[config.mk]
export PLATFORM = ihp-sg13g2
export DESIGN_NAME = adc_accum
export DESIGN_NICKNAME = d
export VERILOG_FILES = /design/src/rtl/adc_accum.sv
export SDC_FILE = /design/constraint.sdc
export NUM_CORES = 1
export LEC_CHECK = 0
export ABC_CLOCK_PERIOD_IN_PS = 2600
export BUFFER_PORTS_ARGS = -buffer_cell sg13g2_buf_2
export CAP_MARGIN = 20
export CORE_ASPECT_RATIO = 0.6
export CORE_MARGIN = 17
export CORE_UTILIZATION = 60
export DETAILED_ROUTE_END_ITERATION = 8
export HOLD_SLACK_MARGIN = 0.08
export PLACE_DENSITY = 0.82
export SLEW_MARGIN = 20
export SYNTH_ARGS = -nofsm -noshare
export SYNTH_HDL_FRONTEND = slang
export SYNTH_SLANG_ARGS = --single-unit
export TNS_END_PERCENT = 30
[constraint.sdc]
create_clock -name clk -period 2.6 [get_ports clk]
set_clock_uncertainty 0.2 [all_clocks]
set_input_delay 0.13 -clock clk [delete_from_list [all_inputs] [get_ports clk]]
set_output_delay 0.13 -clock clk [all_outputs]
set_load 0.1 [all_outputs]
[src/rtl/adc_accum.sv]
// adc_accum: dual-channel ADC sample accumulator.
// Sums 2^SAMPLES_LOG2 signed samples per channel, flags every period of
// 2^PERIOD_LOG2 samples, and holds the scaled result until it is consumed.
module adc_accum #(
  parameter int CH_WIDTH     = 18,
  parameter int SAMPLES_LOG2 = 10,
  parameter int OUT_WIDTH    = 24,
  parameter int PERIOD_LOG2  = 5
) (
  input  logic                    clk,
  input  logic                    rst,
  input  logic                    start,
  input  logic                    sample_valid,
  input  logic [2*CH_WIDTH-1:0]   sample_data,
  input  logic                    out_ready,
  output logic                    out_valid,
  output logic [OUT_WIDTH-1:0]    data_out_1,
  output logic [OUT_WIDTH-1:0]    data_out_2,
  output logic                    period_done,
  output logic                    busy,
  output logic                    overrun
);

  // Accumulator width is chosen so a full run of extreme samples cannot overflow.
  localparam int ACC_WIDTH = CH_WIDTH + SAMPLES_LOG2;
  // The output is the top OUT_WIDTH bits of the final accumulator.
  localparam int SHIFT     = SAMPLES_LOG2 - (OUT_WIDTH - CH_WIDTH);

  typedef enum logic [1:0] {
    IDLE  = 2'd0,
    ACCUM = 2'd1,
    HOLD  = 2'd2
  } state_t;

  state_t state;
  state_t state_next;

  logic signed [ACC_WIDTH-1:0] acc_1;
  logic signed [ACC_WIDTH-1:0] acc_2;
  logic signed [ACC_WIDTH-1:0] sum_1;
  logic signed [ACC_WIDTH-1:0] sum_2;
  logic [SAMPLES_LOG2-1:0]     count;
  logic [CH_WIDTH-1:0]         ch_1;
  logic [CH_WIDTH-1:0]         ch_2;

  logic acc_clear;
  logic accept;
  logic last_sample;
  logic period_wrap;
  logic clear_overrun;
  logic set_overrun;

  assign ch_1 = sample_data[2*CH_WIDTH-1:CH_WIDTH];
  assign ch_2 = sample_data[CH_WIDTH-1:0];

  // Sign-extend each channel and form the running sums including this sample,
  // so the final result already contains the last accepted sample.
  assign sum_1 = acc_1 + {{SAMPLES_LOG2{ch_1[CH_WIDTH-1]}}, ch_1};
  assign sum_2 = acc_2 + {{SAMPLES_LOG2{ch_2[CH_WIDTH-1]}}, ch_2};

  // The counter sits at all-ones on the last sample of a run or of a period.
  assign last_sample = &count;
  assign period_wrap = &count[PERIOD_LOG2-1:0];

  assign busy      = (state == ACCUM);
  assign out_valid = (state == HOLD);

  // State register; reset returns to IDLE and drops any pending result.
  always_ff @(posedge clk) begin
    if (rst) begin
      state <= IDLE;
    end else begin
      state <= state_next;
    end
  end

  // Next-state and datapath control decode.
  always_comb begin
    state_next    = state;
    acc_clear     = 1'b0;
    accept        = 1'b0;
    clear_overrun = 1'b0;
    set_overrun   = 1'b0;
    case (state)
      IDLE: begin
        if (start) begin
          acc_clear     = 1'b1;
          clear_overrun = 1'b1;
          state_next    = ACCUM;
        end
      end
      ACCUM: begin
        if (start) begin
          acc_clear = 1'b1;
        end else if (sample_valid) begin
          accept = 1'b1;
          if (last_sample) begin
            state_next = HOLD;
          end
        end
      end
      HOLD: begin
        if (sample_valid) begin
          set_overrun = 1'b1;
        end
        if (out_ready) begin
          state_next = IDLE;
        end
      end
      default: begin
        state_next = IDLE;
      end
    endcase
  end

  // Accumulators and sample counter; start wins over a same-cycle sample.
  always_ff @(posedge clk) begin
    if (rst) begin
      acc_1 <= '0;
      acc_2 <= '0;
      count <= '0;
    end else if (acc_clear) begin
      acc_1 <= '0;
      acc_2 <= '0;
      count <= '0;
    end else if (accept) begin
      acc_1 <= sum_1;
      acc_2 <= sum_2;
      count <= count + 1'b1;
    end
  end

  // Result registers capture the scaled sums only when entering HOLD.
  always_ff @(posedge clk) begin
    if (rst) begin
      data_out_1 <= '0;
      data_out_2 <= '0;
    end else if (accept && last_sample) begin
      data_out_1 <= sum_1[ACC_WIDTH-1:SHIFT];
      data_out_2 <= sum_2[ACC_WIDTH-1:SHIFT];
    end
  end

  // Period pulse follows the sample that completes each period.
  always_ff @(posedge clk) begin
    if (rst) begin
      period_done <= 1'b0;
    end else begin
      period_done <= accept && period_wrap;
    end
  end

  // Sticky overrun: set by samples arriving while a result is pending.
  always_ff @(posedge clk) begin
    if (rst) begin
      overrun <= 1'b0;
    end else if (clear_overrun) begin
      overrun <= 1'b0;
    end else if (set_overrun) begin
      overrun <= 1'b1;
    end
  end

endmodule

Word-level counts from Yosys, hierarchy flattened --
Cells that the tools add are included.
Storage, ports and cells: memory bits (read-only) 0, input port bits 41, output and inout port bits 52, latch bits 0, bits in registers 118, memories 0, memory bits (writable) 0, word-level logic and storage cells 40
Cells by class: add/subtract/negate cells 3, reduce and logical (&&, ||, !) cells 9, shifts and indexed selects 0, multipliers 0, divide/modulo/power cells 0, equal/unequal tests 7, mux-type cells 13, $lt $le $gt $ge 0, bitwise gates (word level) 0
Operators by type and width (number):
- 28-bit adder | 2
- 10-bit by 1-bit adder with 10-bit output, second input constant | 1
- 2-bit 2-to-1 mux | 5
- 10-bit AND reduction | 1
- 5-bit AND reduction | 2
- 2-bit != test, second input constant | 4
- 1-bit 2-to-1 mux | 7
- 2-bit one-hot mux with 3 select lines | 1
- 2-bit OR reduction | 3
- 2-bit by 1-bit == test with 1-bit output, second input constant | 1
- 2-bit == test, second input constant | 1
- 1-bit logical AND | 2
- 2-bit zero test | 1
- 2-bit by 1-bit != test with 1-bit output, second input constant | 1

Depth between registers and ports, before layout --
word-level depth 5, depth in mapped cells 13

Least setup slack after synthesis --
No wires, ideal clock.
path type reg-to-reg, from register state[1], to register acc_2[11], buffers on the path 3, clock period less this slack 2.026 ns, arrival time 1.702 ns, cell stages (with the launch flop) 9, path slack 0.574 ns, setup time 0.124 ns, cells stage by stage dfrbpq_1 > buf_1 > nor2_1 > nand3_1 > buf_1 > buf_1 > nor3_1 > xnor2_1 > nor2_1
On the way: word-level cells in the longest chain between the ends 4
Ends and longest elaborated chain:
- from (decl) | RTL line 35 | state_t state;
- from (signal assigned) | RTL line 73 | state <= state_next;
- 2-bit by 1-bit == test with 1-bit output (*)
- net busy | RTL line 20 | output logic busy,
- 2-bit OR reduction (no line)
- 1-bit 2-to-1 mux
- 2-bit OR reduction (no line)
- to (signal assigned) | RTL line 128 | acc_2 <= sum_2;
- to (decl) | RTL line 39 | logic signed [ACC_WIDTH-1:0] acc_2;
The timed path passes the listed nets; every way through them passes the cells marked *. A chain may end at the register's enable or synchronous reset.

Final worst setup path --
from input port sample_data[8], to register acc_2[16]
On the way: word-level cells in the longest chain between the ends 1
Ends and longest elaborated chain:
- from (decl) | RTL line 14 | input logic [2*CH_WIDTH-1:0] sample_data,
- 28-bit adder | RTL line 59 | assign sum_2 = acc_2 + {{SAMPLES_LOG2{ch_2[CH_WIDTH-1]}}, ch_2};
No other way between the ends.

==> run summary <==
most frequent cell after synthesis - nor2_1
total grt overflow - 0
startpoint types - primary input
Synth Warn # - 1
Post-Synthesis Cells - 1061
Total GRT Usage - 11.7%
post-CTS sizing - 0
Netlist cell types - 36
Placed Instance Area - 0.0163 mm²
CP arrival - 2.45 ns
Achievable Freq - 0.412 GHz
Tmin final - 2.43 ns
Yosys reg bits - 118
total negative setup slack - 0 ns
Final Slew Violations - 0
drt wl/cell - 24.2 µm
Final setup viols - 0
Setup crit end kind - flop
routed wire length - 32.4 mm
VDD IR-drop max - 12.4 mV
cell taking the most area after synthesis - dfrbpq_1
vias in the first global route - 8188
crit-path max FO - 6
vias per cell - 6.04
synthesized cell area - 0.0150 mm²
Reg2Reg Depth - 8
maxcap violations - 0
largest net degree at the start of global routing - 17
max-fanout violation count - 1
initial DRC count - 548
Final Cell Area - 0.0187 mm²
die area - 0.0374 mm²
Seq. cell area - 0.00578 mm²
DRC Markers - 0
failing checks - fanout limit
Hold Slack - 0.0915 ns
Final Net Count - 1376
Clock Root Buffer - buf_8
post-DP HPWL - 23.7 mm
First-pass DRT Iterations - 5
fillers - 1023
Power Density - 289 mW/mm²
Commonest cells post-synth - nor2_1 (120), dfrbpq_1 (118), nand2_1 (91), a21oi_1 (88), o21ai_1 (75)
synthesized area per cell - 14.2 µm²
Slew HR - 78.4%
Starting Density - 63.0%
ys flop type - dfrbpq_1
Combinational Power Share - 6.1%
Clock Sinks - 118
CP Class - in2reg
clock latency on the worst-skew pair - 0.37 ns
Lkg Pwr - 0.450 µW
Die H - 157 µm
post-route ant nets - 0
Worst-path clk slew - 0.02 ns
top-area cell type share of the netlist area - 38.4%
I/O pin count - 93
synth top area cells - dfrbpq_1 (38%), xnor2_1 (6.8%), nor2_1 (5.8%)
die span in x - 238 µm
global placement routability congestion - 0.509
Rows - 31
Hold WC Path Type - reg2reg
Seq/Total Area, Yosys - 38.4%
Clock power frac - 47.9%
share of layout cells above drive strength 1 - 11.5%
antenna violations before repair - 0
Area Overhead vs Synth - 24.1%
ANT cells - 0
NetSw - 959 µW
H-Tree Depth - 5
sw frac - 17.8%
Worst EP required - 2.63 ns
Core Box Area - 0.0239 mm²
status - finished, violations left
Buffers on Ports - 92
Max clock buf depth - 3
sequential power share - 46.0%
Cells on Worst Hold Path - 2
first-pass GRT wire length - 52.5 mm
RSZ-0062 raised after global routing - false
TAP cells - 0
Final Util - 78.1%
multi-input combinational cell area - 0.00818 mm²
final critical-path share of the clock period - 93.3%
TritonCTS buffer count - 49
internal cell power - 4440 µW
CTS tree - built
final hold violations - 0
actual slew at the worst max-slew pin - 0.541 ns
routed vias - 8114
-- power groups by stage --
stage	registers, µW	clock network, µW	logic (µW)
global route	2480	2690	366
detailed placement	2500	0	275
CTS	2480	2590	322
floorplan	2500	0	212
finish	2480	2590	332
global placement	2500	0	270
-- path summary, 6_finish.rpt --
kind                                      from  slack (ns)             end
worst max-delay path            sample_data[8]        0.17       acc_2[16]
worst min-delay path            data_out_1[22]        0.09  data_out_1[22]
worst max register to register        state[0]        0.17   data_out_2[4]
worst min register to register  data_out_1[22]        0.09  data_out_1[22]
-- placed cells by master (no fill, tap or decap), types with 61 or more instances in the layout --
| cell type | netlist | layout |
|---|---|---|
| buf_2 | 17 | 94 |
| nor2_1 | 120 | 120 |
| tiehi | 1 | 118 |
| o21ai_1 | 75 | 75 |
| buf_1 | 72 | 61 |
| xnor2_1 | 70 | 70 |
| nand3_1 | 62 | 62 |
| a21oi_1 | 88 | 88 |
| nand2_1 | 91 | 91 |
| dfrbpq_1 | 118 | 118 |
-- registers in the layout (all words and copies together), names as in the netlist --
register and cells:
state 2, acc_1 28, count 10, data_out_1 24
acc_2 28, period_done 1, data_out_2 24, overrun 1
-- stage by stage --
step,total power [µW],setup slack [ns],cells
final,5400,0.173,1343
after global routing,5540,0.0465,1343
after CTS,5390,0.0872,1342
after detailed placement,2780,0.268,1236
after global placement,2770,0.363,1236
after floorplan,2710,0.574,1178
-- layout make-up --
type	instances	area share, %
Tie cell	118	4.59
Sequential cell	118	31.0
Clock buffer	49	8.05
Multi-Input combinational cell	804	43.8
Timing Repair Buffer	203	11.1
Inverter	41	1.20
Clock inverter	10	0.291
-- worst max-delay path, cell delays in order --
cell and delay [ns]:
dlygate4sd3_1 0.36, buf_2 0.12, a22oi_1 0.17, and3_1 0.16
nand4_1 0.17, nand3_1 0.12, a221oi_1 0.09, buf_1 0.13
o21ai_1 0.11, nand3_1 0.15, xnor2_1 0.12, dlygate4sd3_1 0.40
or3_1 0.14, a21oi_1 0.07
-- layer usage --
metal | GRT usage (%) | wire length [µm] | share of wire, %
Metal3 | 19.5 | 15200 | 47
Metal5 | 0 | 31 | 0.096
Metal4 | 0.0366 | 1140 | 3.5
Metal2 | 28.6 | 16100 | 50
-- cells by family after synthesis --
family | after synthesis | share of synthesized area (%)
AO/OA/AOI/OAI | 217 | 14.4
XOR/XNOR | 101 | 9.74
buffers and inverters | 138 | 7.19
flip-flops | 118 | 38.4
multiplexers | 13 | 1.58
other | 1 | 0.0482
AND/OR/NAND/NOR | 473 | 28.7
-- timing repair --
item                       CTS  global route
hold endpoints to repair    79             0
setup endpoints to repair    0             1
hold buffers                47             0
setup buffers                0             1
Note: power is estimated with default switching activity, not from simulation.
